===== config.mk =====
export PLATFORM = asap7
export DESIGN_NAME = rat_event_port
export DESIGN_NICKNAME = d
export VERILOG_FILES = /design/src/rtl/rat_event_port.sv
export SDC_FILE = /design/constraint.sdc
export NUM_CORES = 1
export LEC_CHECK = 0
export BUFFER_PORTS_ARGS = -buffer_cell BUFx2_ASAP7_75t_R
export CAP_MARGIN = 20
export CORE_ASPECT_RATIO = 1.2
export CORE_MARGIN = 1.5
export CORE_UTILIZATION = 40
export CORNER = TC
export CTS_CLUSTER_SIZE = 8
export DETAILED_ROUTE_END_ITERATION = 10
export SLEW_MARGIN = 5
export SYNTH_ARGS = -nofsm -noshare
export SYNTH_HDL_FRONTEND = slang
export SYNTH_SLANG_ARGS = --single-unit

===== constraint.sdc =====
# times in ps, capacitances in fF
create_clock -name CLK -period 841 [get_ports CLK]
set_input_delay 84.1 -clock CLK [delete_from_list [all_inputs] [get_ports CLK]]
set_output_delay 84.1 -clock CLK [all_outputs]
set_load 2 [all_outputs]

===== src/rtl/rat_event_port.sv =====
// Button event FIFO on a CPU I/O port: synchronised button edges are queued as
// press/release bytes for the CPU. Optional per-event timestamps: RAT_EVT_TIMESTAMP_EN.
module rat_event_port #(
  parameter logic [7:0] DATA_ID   = 8'hA0,
  parameter logic [7:0] STATUS_ID = 8'hA1,
  parameter logic [7:0] CTRL_ID   = 8'hA2,
  parameter logic [7:0] TS_ID     = 8'hA3,
  parameter int         DEPTH     = 8
) (
  input  logic       CLK,
  input  logic       RESET_N,
  input  logic [3:0] BTN,
  input  logic [7:0] PORT_ID,
  input  logic       IO_STRB,
  input  logic [7:0] OUT_PORT,
  output logic [7:0] IN_DATA,
  output logic       IN_HIT,
  output logic       INTERRUPT
);
  localparam int AW = $clog2(DEPTH);

  logic [3:0]    r_sync1, r_sync2, r_prev, r_pend, r_pol;
  logic [1:0]    r_arm;
  logic [AW-1:0] r_wr, r_rd;
  logic [4:0]    r_count;
  logic          r_ovf, r_ie, r_int;
  logic [7:0]    r_mem [DEPTH];

  logic [3:0] w_edge, w_pend_nxt;
  logic [1:0] w_sel;
  logic       w_ctrl_wr, w_flush, w_empty, w_full, w_push_req, w_pop, w_push, w_drop;
  logic [7:0] w_head, w_status;
  logic       w_unused;

  // Edge detection stays off until the synchronizer and previous-value copy hold real samples.
  // NOTE: non-blocking assignments so every flop samples the values from before the edge.
  always_ff @(posedge CLK or negedge RESET_N) begin
    if (!RESET_N) begin
      r_sync1 <= '0;
      r_sync2 <= '0;
      r_prev  <= '0;
      r_arm   <= '0;
      r_pend  <= '0;
      r_pol   <= '0;
    end else begin
      r_sync1 <= BTN;
      r_sync2 <= r_sync1;
      r_prev  <= r_sync2;
      if (r_arm != 2'd3) r_arm <= r_arm + 2'd1;
      r_pend  <= w_pend_nxt;
      r_pol   <= (r_pol & ~w_edge) | (r_sync2 & w_edge);
    end
  end

  assign w_edge     = (r_arm == 2'd3) ? (r_sync2 ^ r_prev) : 4'd0;
  assign w_ctrl_wr  = IO_STRB && (PORT_ID == CTRL_ID);
  assign w_flush    = w_ctrl_wr && OUT_PORT[2];
  assign w_empty    = (r_count == 5'd0);
  assign w_full     = (r_count == 5'(DEPTH));
  assign w_push_req = |r_pend;
  assign w_pop      = w_ctrl_wr && OUT_PORT[0] && !w_empty && !w_flush;
  assign w_push     = w_push_req && !w_flush && (!w_full || w_pop);
  assign w_drop     = w_push_req && !w_flush && w_full && !w_pop;

  // NOTE: every always_comb output gets a default first so no latch is inferred.
  always_comb begin
    w_sel = 2'd0;
    for (int i = 3; i >= 0; i--) begin
      if (r_pend[i]) w_sel = 2'(i);
    end
  end

  // A new edge on the button being serviced wins over clearing its flag.
  always_comb begin
    w_pend_nxt = r_pend;
    if (w_push_req) w_pend_nxt[w_sel] = 1'b0;
    w_pend_nxt = w_pend_nxt | w_edge;
    if (w_flush) w_pend_nxt = '0;
  end

  always_ff @(posedge CLK or negedge RESET_N) begin
    if (!RESET_N) begin
      r_wr    <= '0;
      r_rd    <= '0;
      r_count <= '0;
      r_ovf   <= 1'b0;
      r_ie    <= 1'b0;
      r_int   <= 1'b0;
    end else begin
      if (w_flush) begin
        r_wr    <= '0;
        r_rd    <= '0;
        r_count <= '0;
      end else begin
        if (w_push) r_wr <= r_wr + 1'b1;
        if (w_pop)  r_rd <= r_rd + 1'b1;
        r_count <= r_count + 5'(w_push) - 5'(w_pop);
      end
      if (w_drop) r_ovf <= 1'b1;
      else if (w_ctrl_wr && OUT_PORT[1]) r_ovf <= 1'b0;
      if (w_ctrl_wr) r_ie <= OUT_PORT[7];
      r_int <= r_ie && !w_empty;
    end
  end

  // NOTE: storage has no reset; entries are only visible through the reset pointers and count.
  always_ff @(posedge CLK) begin
    if (w_push) r_mem[r_wr] <= {r_pol[w_sel], 5'b0, w_sel};
  end

`ifdef RAT_EVT_TIMESTAMP_EN
  logic [15:0] r_pre;
  logic [7:0]  r_ts;
  logic [7:0]  r_ts_mem [DEPTH];

  always_ff @(posedge CLK or negedge RESET_N) begin
    if (!RESET_N) begin
      r_pre <= '0;
      r_ts  <= '0;
    end else begin
      r_pre <= r_pre + 16'd1;
      if (&r_pre) r_ts <= r_ts + 8'd1;
    end
  end

  always_ff @(posedge CLK) begin
    if (w_push) r_ts_mem[r_wr] <= r_ts;
  end

  assign w_unused = ^OUT_PORT[6:3];
`else
  assign w_unused = ^{OUT_PORT[6:3], TS_ID};
`endif

  assign w_head   = w_empty ? 8'h00 : r_mem[r_rd];
  assign w_status = {r_count[3:0], r_ovf, r_ie, w_full, w_empty};

  always_comb begin
    IN_DATA = 8'h00;
    IN_HIT  = 1'b0;
    if (PORT_ID == DATA_ID) begin
      IN_DATA = w_head;
      IN_HIT  = 1'b1;
    end else if (PORT_ID == STATUS_ID) begin
      IN_DATA = w_status;
      IN_HIT  = 1'b1;
    end
`ifdef RAT_EVT_TIMESTAMP_EN
    else if (PORT_ID == TS_ID) begin
      IN_DATA = w_empty ? 8'h00 : r_ts_mem[r_rd];
      IN_HIT  = 1'b1;
    end
`endif
  end

  assign INTERRUPT = r_int;

endmodule

==> flow_metrics.tcl, run 1 <==
set metrics [dict create \
    reg2reg_from "r_count[2]" \
    htree_num_levels 3 \
    synth.avg_cell_area_sq_um 0.139 \
    yosysWarningCount 1 \
    tightest_slew_ps 237 \
    ant_nets 0 \
    drc 0 \
    swShare 0.336 \
    finalWeightedCongestion 0.527 \
    fillers 580 \
    p_int_mw 0.221 \
    cts_resized 0 \
    cts-root-buf "BUFx4" \
    netlist_area_sq_um 44.9 \
    ir_drop_mv 1.99 \
    cts_setup_buffers 0 \
    fin_skew_ps 4.05 \
    powerDensity_nw_per_um2 6510 \
    coreArea_sq_um 109 \
    vias 2859 \
    dp_slack_ps 402 \
    clock_latency_ps 62 \
    grt_pass1_vias 2749 \
    drv_cap 0 \
    pwr-share-seq 0.447 \
    synthTopCellsByArea "DFFASRHQNx1 (30%), DFFHQNx1 (16%), NAND2x1 (8.0%), OA21x2 (4.8%), NOR2x1 (4.1%)" \
    final_common_cell "INVx1" \
    die_h_um 14.6 \
    postCtsHoldBufs 0 \
    synth_flop_cell "DFFASRHQNx1" \
    wl_per_cell_um 1.71 \
    hold_slack_ps 22.1 \
    die_x_um 12.7 \
    setup_viol 0 \
    numPortBuffers 28 \
    fin_crit_sh 0.578 \
    yosysSeqAreaShare 0.460 \
    io_pins 33 \
    min_path_type "in2reg" \
    slew_headroom 0.261 \
    vias_per_cell 6.07 \
    clkPwrFrac 0.185 \
    initial_core_util 0.412 \
    multi_input_area_sq_um 20.9 \
    crit_path_max_fanout 27 \
    grt_first_pass_wirelength_mm 1.31 \
    hold_viol_final 0 \
    totalWireLength_um 805 \
    max_freq_ghz 2.06 \
    synth-seq-cells 60 \
    synthCells 324 \
    fp-row-count 42 \
    path_clk_slew_ps 21 \
    pwr-share-comb 0.368 \
    antenna_cells 0 \
    min_from "BTN[0]" \
    rsz0062_at_grt "no" \
    drive_above_1_share 0.292 \
    min_period_ps 486 \
    track_usage 0.0556 \
    cts_buffer_depth 2 \
    most-common-layout-cells "INVx1 (42), NAND2x1 (41), DFFASRHQNx1 (36), TIEHIx1 (36), BUFx2 (28)" \
    place_area_sq_um 49.4 \
    overflow 0 \
    cts_sinks 60 \
    stdcell_area_sq_um 51.1 \
    dieArea_sq_um 185 \
    critPathKind "reg2out" \
    leakagePower_nw 36.2 \
    status "completed" \
    cts_tree "done" \
    p_sw_mw 0.112 \
    first_iter_violations 60 \
    dr.pass1.iters 4 \
    synth.distinct_cells 31 \
    synth_top_cell_area_share 0.304 \
    required_ps 757 \
    cts_buffers 9 \
    wl_m2_um 326 \
    seqCellArea_sq_um 20.6 \
    synthToLayoutAreaGrowth_pct 13.8 \
    startpoint "r_rd[0]" \
    wl_m3_um 405 \
    dp_hpwl_um 589 \
    final_util 0.468 \
    drv_slew 0 \
    fin_tns_setup_ps 0 \
    fin_nets 406 \
    async_reset_ff_frac 0.600 \
    timing.final.ws_setup_ps 355 \
    synth_area_leader_cell "DFFASRHQNx1" \
    end_kind "primary output" \
    startpoint_type "flop" \
    grt_max_degree 37 \
    cp_data_arrival_time_ps 402 \
    wl_m4_um 33 \
]
[worst max-delay path, cell delays in order (launching register included)]
cell	delay (ps)
DFFASRHQNx1	154
NAND2x1	18
OA211x2	46
OR3x1	34
AO33x2	40
AND2x2	20
BUFx2	21
[stage by stage]
stage	std cells	total power, mW
4_1_cts	471	0.334
3_3_place_gp	455	0.272
6_report	471	0.332
5_1_grt	471	0.346
3_5_place_dp	455	0.274
2_1_floorplan	359	0.266
[area by class of cell]
type	count	area share
Timing Repair Buffer	28	0.0400
Tie cell	36	0.0308
Clock inverter	4	0.00514
Tap cell	84	0.0480
Inverter	41	0.0351
Multi-Input combinational cell	206	0.410
Clock buffer	12	0.0266
Sequential cell	60	0.404
[cells by family (layout without fill, tap and decap cells)]
kind of cell | count (synthesis) | in the layout | synth area share
simple gates | 122 | 122 | 0.248
compound gates | 72 | 72 | 0.174
flops | 60 | 60 | 0.460
buf+inv | 57 | 85 | 0.0724
xor+xnor | 11 | 11 | 0.0393
fa+ha+maj | 1 | 1 | 0.00455
other cells | 1 | 36 | 0.000975
[final timing paths]
check / endpoint / slack (ps) / cells after the start
worst max-delay path: IN_DATA[0] / 355 / 6
worst min-delay path: r_sync1[0] / 22 / 1
worst max register to register: r_count[2] / 420 / 9
worst min register to register: r_sync2[3] / 46 / 1
max in group asynchronous: r_prev[3] / 755 / 1
min in group asynchronous: r_ovf / 44 / 1
[cells in the mapped netlist (7+ instances only)]
| master | instances |
|---|---|
| AND2x2 | 16 |
| AND3x1 | 7 |
| AO21x1 | 16 |
| BUFx2 | 12 |
| DFFASRHQNx1 | 36 |
| DFFHQNx1 | 24 |
| INVx1 | 41 |
| NAND2x1 | 41 |
| NOR2x1 | 21 |
| OA211x2 | 13 |
| OA21x2 | 21 |
| OAI21x1 | 11 |
| OR3x1 | 12 |
| OR5x1 | 7 |
| XNOR2x2 | 7 |
[routing by layer]
metal / GRT usage / vias to the layer above / part of all wire
M7: 0 / - / 0
M6: 0 / 0 / 0
M5: 0.0262 / 0 / 0.048
M4: 0.0146 / 34 / 0.041
M3: 0.112 / 94 / 0.50
M2: 0.119 / 1577 / 0.40
M1: - / 1154 / -
[sequential cells by signal, indices dropped and copies added, names as in the netlist, 4 cells and up]
| name | count |
|---|---|
| r_mem | 24 |
| r_pol | 4 |
| r_sync2 | 4 |
| r_prev | 4 |
| r_count | 5 |
| r_sync1 | 4 |
| r_pend | 4 |
[power groups by stage]
stage | Sequential (mW) | Clock, mW | Combinational [mW]
after floorplan | 0.146 | 0 | 0.120
after global placement | 0.151 | 0 | 0.121
after detailed placement | 0.152 | 0 | 0.122
after CTS | 0.149 | 0.0624 | 0.123
after global routing | 0.151 | 0.0660 | 0.130
final | 0.149 | 0.0615 | 0.122
No activity file was read; power rests on OpenSTA's default activity.
==> run 2, diff against run 1 <==
clock period = 430 ps   (was 841 ps; I/O delays follow)
==> run 2 against run 1 <==
- the flow now finishes with violations (negative hold slack)
- core utilization increased by 1.3 points
- critical path type is now reg2reg
- sequential share of layout area decreased by 1.1 points
- cell count increased by 3.6%
- first-iteration DRC count decreased by 53%
==> flow_metrics.tcl, run 2 (synthesis gave the netlist of run 1 again) <==
set metrics [dict create \
    status "finished, violations left" \
    violations "negative hold slack" \
    die_h_um 14.6 \
    setup_viol 0 \
    grt_pass1_vias 2851 \
    final_util 0.482 \
    synthToLayoutAreaGrowth_pct 17.0 \
    slew_headroom 0.467 \
    grt_first_pass_wirelength_mm 1.33 \
    largest_register "r_mem" \
    fp-row-count 42 \
    die_x_um 12.7 \
    vias 2954 \
    cts-root-buf "BUFx4" \
    fillers 595 \
    hold_viol_final 2 \
    ir_drop_mv 4.04 \
    rsz0062_at_grt "no" \
    fin_nets 423 \
    leakagePower_nw 38.1 \
    wl_per_cell_um 1.61 \
    io_pins 33 \
    cts_buffers 9 \
    crit_path_max_fanout 5 \
    min_period_ps 403 \
    path_clk_slew_ps 23 \
    cts_sinks 60 \
    vias_per_cell 6.05 \
    startpoint_type "flop" \
    initial_core_util 0.412 \
    drc 0 \
    track_usage 0.0552 \
    drv_cap 0 \
    clock_latency_ps 61 \
    dp_hpwl_um 594 \
    required_ps 475 \
    numPortBuffers 28 \
    grt_max_degree 37 \
    cts_resized 0 \
    wl_m4_um 42 \
    drv_slew 0 \
    drive_above_1_share 0.324 \
    top_regs "r_mem x24, r_count x5" \
    most-common-layout-cells "INVx1 (41), NAND2x1 (41), DFFASRHQNx1 (36), TIEHIx1 (36), BUFx2 (36)" \
    cp_data_arrival_time_ps 448 \
    coreArea_sq_um 109 \
    totalWireLength_um 784 \
    wl_m2_um 310 \
    dieArea_sq_um 185 \
    fin_tns_setup_ps 0 \
    min_path_type "in2async" \
    ant_nets 0 \
    largest_register_ffs 24 \
    end_kind "flop" \
    overflow 0 \
    antenna_cells 0 \
    power_mw 0.666 \
    fin_crit_sh 0.937 \
    powerDensity_nw_per_um2 12700 \
    first_iter_violations 28 \
    hold_slack_ps -1.20 \
    htree_num_levels 3 \
    dr.pass1.iters 2 \
    cts_buffer_depth 2 \
    tightest_slew_ps 171 \
    critPathKind "reg2reg" \
    finalWeightedCongestion 0.539 \
    max_freq_ghz 2.48 \
    wl_m3_um 397 \
    fin_skew_ps 4.01 \
    cts_tree "done" \
]
[run 2: changes by cell type in the layout (fill, tap and decap cells not counted)]
| cell | delta |
|---|---|
| INVx4 | +1 |
| BUFx3 | +9 |
| INVx1 | -1 |
| BUFx4f | -2 |
| BUFx8 | +1 |
| BUFx2 | +8 |
| INVx5 | +1 |
[run 2: through the flow]
stage	cell area, sq um	std cells	setup slack [ps]	hold slack [ps]
after floorplan	46.4	359	39.1	21.8
after global placement	50.2	464	34.7	47.0
after detailed placement	50.2	464	33.5	48.2
after CTS	52.5	488	26.7	2.64
after global routing	52.5	488	16.5	0.659
final	52.5	488	27.1	-1.20
[run 2: cell type report]
cell class              count  area (sq um)  area share
repair buffers             45          3.41      0.0650
multi-input cells         206          20.9       0.399
flip-flops and latches     60          20.6       0.393
clock buffers              11          1.30      0.0247
inverters                  41          1.79      0.0341
clock inverters             5         0.408     0.00777
tie cells                  36          1.57      0.0300
well taps                  84          2.45      0.0466
[run 2: repair_timing]
action / 4_1_cts / 5_1_grt
hold endpoints to repair: 4 / 0
setup buffers: 0 / 0
hold buffers: 8 / 0
[run 2: critical path: stages, from the launching register on]
cell and delay (ps):
DFFASRHQNx1 72, AND4x1 36, AND2x2 33, OR5x1 55, OA31x2 37, OR2x2 26, FAx1 34, XNOR2x2 44
XNOR2x2 28, AND2x2 19
[run 2: layer usage]
metal,global-route usage,part of all wire
M4,0.0161,0.054
M5,0.0220,0.042
M3,0.113,0.51
M7,0,0
M6,0,0
M2,0.117,0.40
[run 2: final timing paths]
kind | startpoint | endpoint | slack (ps) | cells past startpoint
worst max-delay path | r_count[4] | r_count[2] | 27 | 9
worst min-delay path | RESET_N | r_ovf | -1 | 1
worst max register to register | r_count[4] | r_count[2] | 27 | 9
worst min register to register | r_sync1[1] | r_sync2[1] | 44 | 1
max in group asynchronous | RESET_N | r_sync1[2] | 383 | 1
min in group CLK | OUT_PORT[1] | r_ovf | 5 | 3
[run 2: power by group]
part	internal, mW	switching [mW]
clock	0.0602	0.0646
sequential	0.239	0.0393
combinational	0.143	0.120
total	0.442	0.224
==> run 3, diff against run 2 <==
--- a/config.mk
+++ b/config.mk
@@ -6,5 +6,5 @@
 export NUM_CORES = 1
 export LEC_CHECK = 0
-export BUFFER_PORTS_ARGS = -buffer_cell BUFx2_ASAP7_75t_R
+export BUFFER_PORTS_ARGS = -buffer_cell BUFx4_ASAP7_75t_R
 export CAP_MARGIN = 20
 export CORE_ASPECT_RATIO = 1.2
==> constraint.sdc (replaced) <==
# times in ps, capacitances in fF
create_clock -name CLK -period 430 [get_ports CLK]
set_input_delay 21.5 -clock CLK [delete_from_list [all_inputs] [get_ports CLK]]
set_output_delay 21.5 -clock CLK [all_outputs]
set_load 2 [all_outputs]
==> run 3 against run 2 <==
- the flow now finishes without violations
- cell count is 1.4% higher
- wire length is 1.9% higher
- sequential cell count stayed put
- combinational power hardly changed
- non-clock buffer count is 7 higher
- cell area is 2.8% higher
- worst hold slack better by 4.8 ps
- worst setup slack better by 1.4 ps
- sequential power hardly changed
- largest cell class unchanged
- highest routed layer unchanged
==> flow_metrics.tcl, run 3 (synthesis gave the netlist of run 1 again) <==
set metrics [dict create \
    startpoint "r_count[4]" \
    use_m3 0.112 \
    io_pins 33 \
    synthToLayoutAreaGrowth_pct 20.3 \
    cp_data_arrival_time_ps 447 \
    coreArea_sq_um 109 \
    rsz0062_at_grt "no" \
    largest_register_ffs 24 \
    powerDensity_nw_per_um2 12600 \
    cts_buffers 9 \
    max_freq_ghz 2.49 \
    top_regs "r_mem x24, r_count x5" \
    setup_viol 0 \
    grt_busiest_layer "M2" \
    overflow 0 \
    hold_viol_final 0 \
    critPathKind "reg2reg" \
    largest_register "r_mem" \
    clock_latency_ps 62 \
    cts_resized 0 \
    startpoint_type "flop" \
    slew_headroom 0.481 \
    fin_nets 430 \
    stdcell_area_sq_um 54.0 \
    totalWireLength_um 799 \
    finalWeightedCongestion 0.531 \
    required_ps 475 \
    grt_max_degree 37 \
    vias 2996 \
    grt_pass1_vias 2822 \
    dieArea_sq_um 185 \
    cts-root-buf "BUFx4" \
    cts_setup_buffers 0 \
    cts_buffer_depth 2 \
    drv_slew 0 \
    fin_tns_setup_ps 0 \
    fillers 588 \
    min_path_type "in2reg" \
    fin_crit_sh 0.934 \
    die_h_um 14.6 \
    tightest_slew_ps 166 \
    min_from "OUT_PORT[1]" \
    crit_path_top_delay_cell "DFFASRHQNx1" \
    use_m4 0.0161 \
    wl_per_cell_um 1.61 \
    dp_cells 464 \
    drc 0 \
    numPortBuffers 28 \
    dr.pass1.iters 3 \
    status "completed" \
    first_iter_violations 38 \
    final_cell_count_no_fill 495 \
    fin_skew_ps 4.10 \
    timing.final.ws_setup_ps 28.5 \
    drive_above_1_share 0.336 \
    crit_path_max_fanout 5 \
    dp_slack_ps 33.3 \
    min_period_ps 402 \
    fp-row-count 42 \
    power_mw 0.679 \
    end_kind "flop" \
    ant_nets 0 \
    leakagePower_nw 40.7 \
    cts_tree "done" \
    max_stage_delay_ps 73 \
    path_cells "AND4x1 > AND2x2 > OR5x1 > OA31x2 > OR2x2 > FAx1 > XNOR2x2 > XNOR2x2 > AND2x2" \
    reg2reg_from "r_count[4]" \
    grt_first_pass_wirelength_mm 1.33 \
    track_usage 0.0555 \
    most-common-layout-cells "INVx1 (41), NAND2x1 (41), BUFx4 (37), DFFASRHQNx1 (36), TIEHIx1 (36)" \
    htree_num_levels 3 \
    cts_sinks 60 \
    place_area_sq_um 51.0 \
    antenna_cells 0 \
    ir_drop_mv 3.68 \
    path_clk_slew_ps 23 \
    postCtsHoldBufs 15 \
    initial_core_util 0.412 \
    vias_per_cell 6.05 \
    drv_cap 0 \
    dp_hpwl_um 601 \
    die_x_um 12.7 \
    use_m2 0.118 \
]
==> run 3: cell count changes in the layout (fill, tap and decap cells not counted) <==
cell    previous run  this run
BUFx4              9        37
BUFx2             36        15
INVx3              3         0
INVx4              1         4
BUFx10             1         2
INVx5              1         0
==> run 3: layout make-up <==
| type | count | area (sq um) | share of cell area |
|---|---|---|---|
| Multi-Input combinational cell | 206 | 20.9 | 0.388 |
| Sequential cell | 60 | 20.6 | 0.382 |
| Timing Repair Buffer | 52 | 4.74 | 0.0878 |
| Tap cell | 84 | 2.45 | 0.0454 |
| Inverter | 41 | 1.79 | 0.0332 |
| Tie cell | 36 | 1.57 | 0.0292 |
| Clock buffer | 12 | 1.50 | 0.0278 |
| Clock inverter | 4 | 0.350 | 0.00648 |
==> run 3: worst paths after layout <==
kind | end | slack (ps) | cells past startpoint
max | r_count[2] | 28 | 9
min | r_ovf | 4 | 4
max reg2reg | r_count[2] | 28 | 9
min reg2reg | r_sync2[1] | 44 | 1
max in group asynchronous | r_pol[2] | 370 | 3
min in group asynchronous | r_ovf | 15 | 3
==> run 3: metrics by stage <==
| stage | hold WS [ps] | utilization |
|---|---|---|
| after floorplan | 0.337 | - |
| after global placement | 34.1 | 0.468 |
| after detailed placement | 34.1 | 0.468 |
| after CTS | 1.89 | 0.495 |
| after global routing | 0.563 | 0.495 |
| final | 3.64 | 0.495 |
==> run 3: metal layers <==
| layer | wire, um | part of all wire |
|---|---|---|
| M2 | 319 | 0.40 |
| M3 | 405 | 0.51 |
| M4 | 35 | 0.044 |
| M5 | 38 | 0.048 |
| M6 | 0 | 0 |
| M7 | 0 | 0 |
==> run 3: power by group <==
part	switching [mW]	internal, mW
Clock	0.0652	0.0689
Sequential	0.0397	0.239
Combinational	0.120	0.146
==> run 3: critical path, delay by kind of cell (launching register included) <==
kind                     cells  cell delay (ps)
flip-flops                   1               73
adder cells (fa/ha/maj)      1               33
AND/OR/NAND/NOR              5              169
AO/OA/AOI/OAI                1               37
XOR/XNOR                     2               71
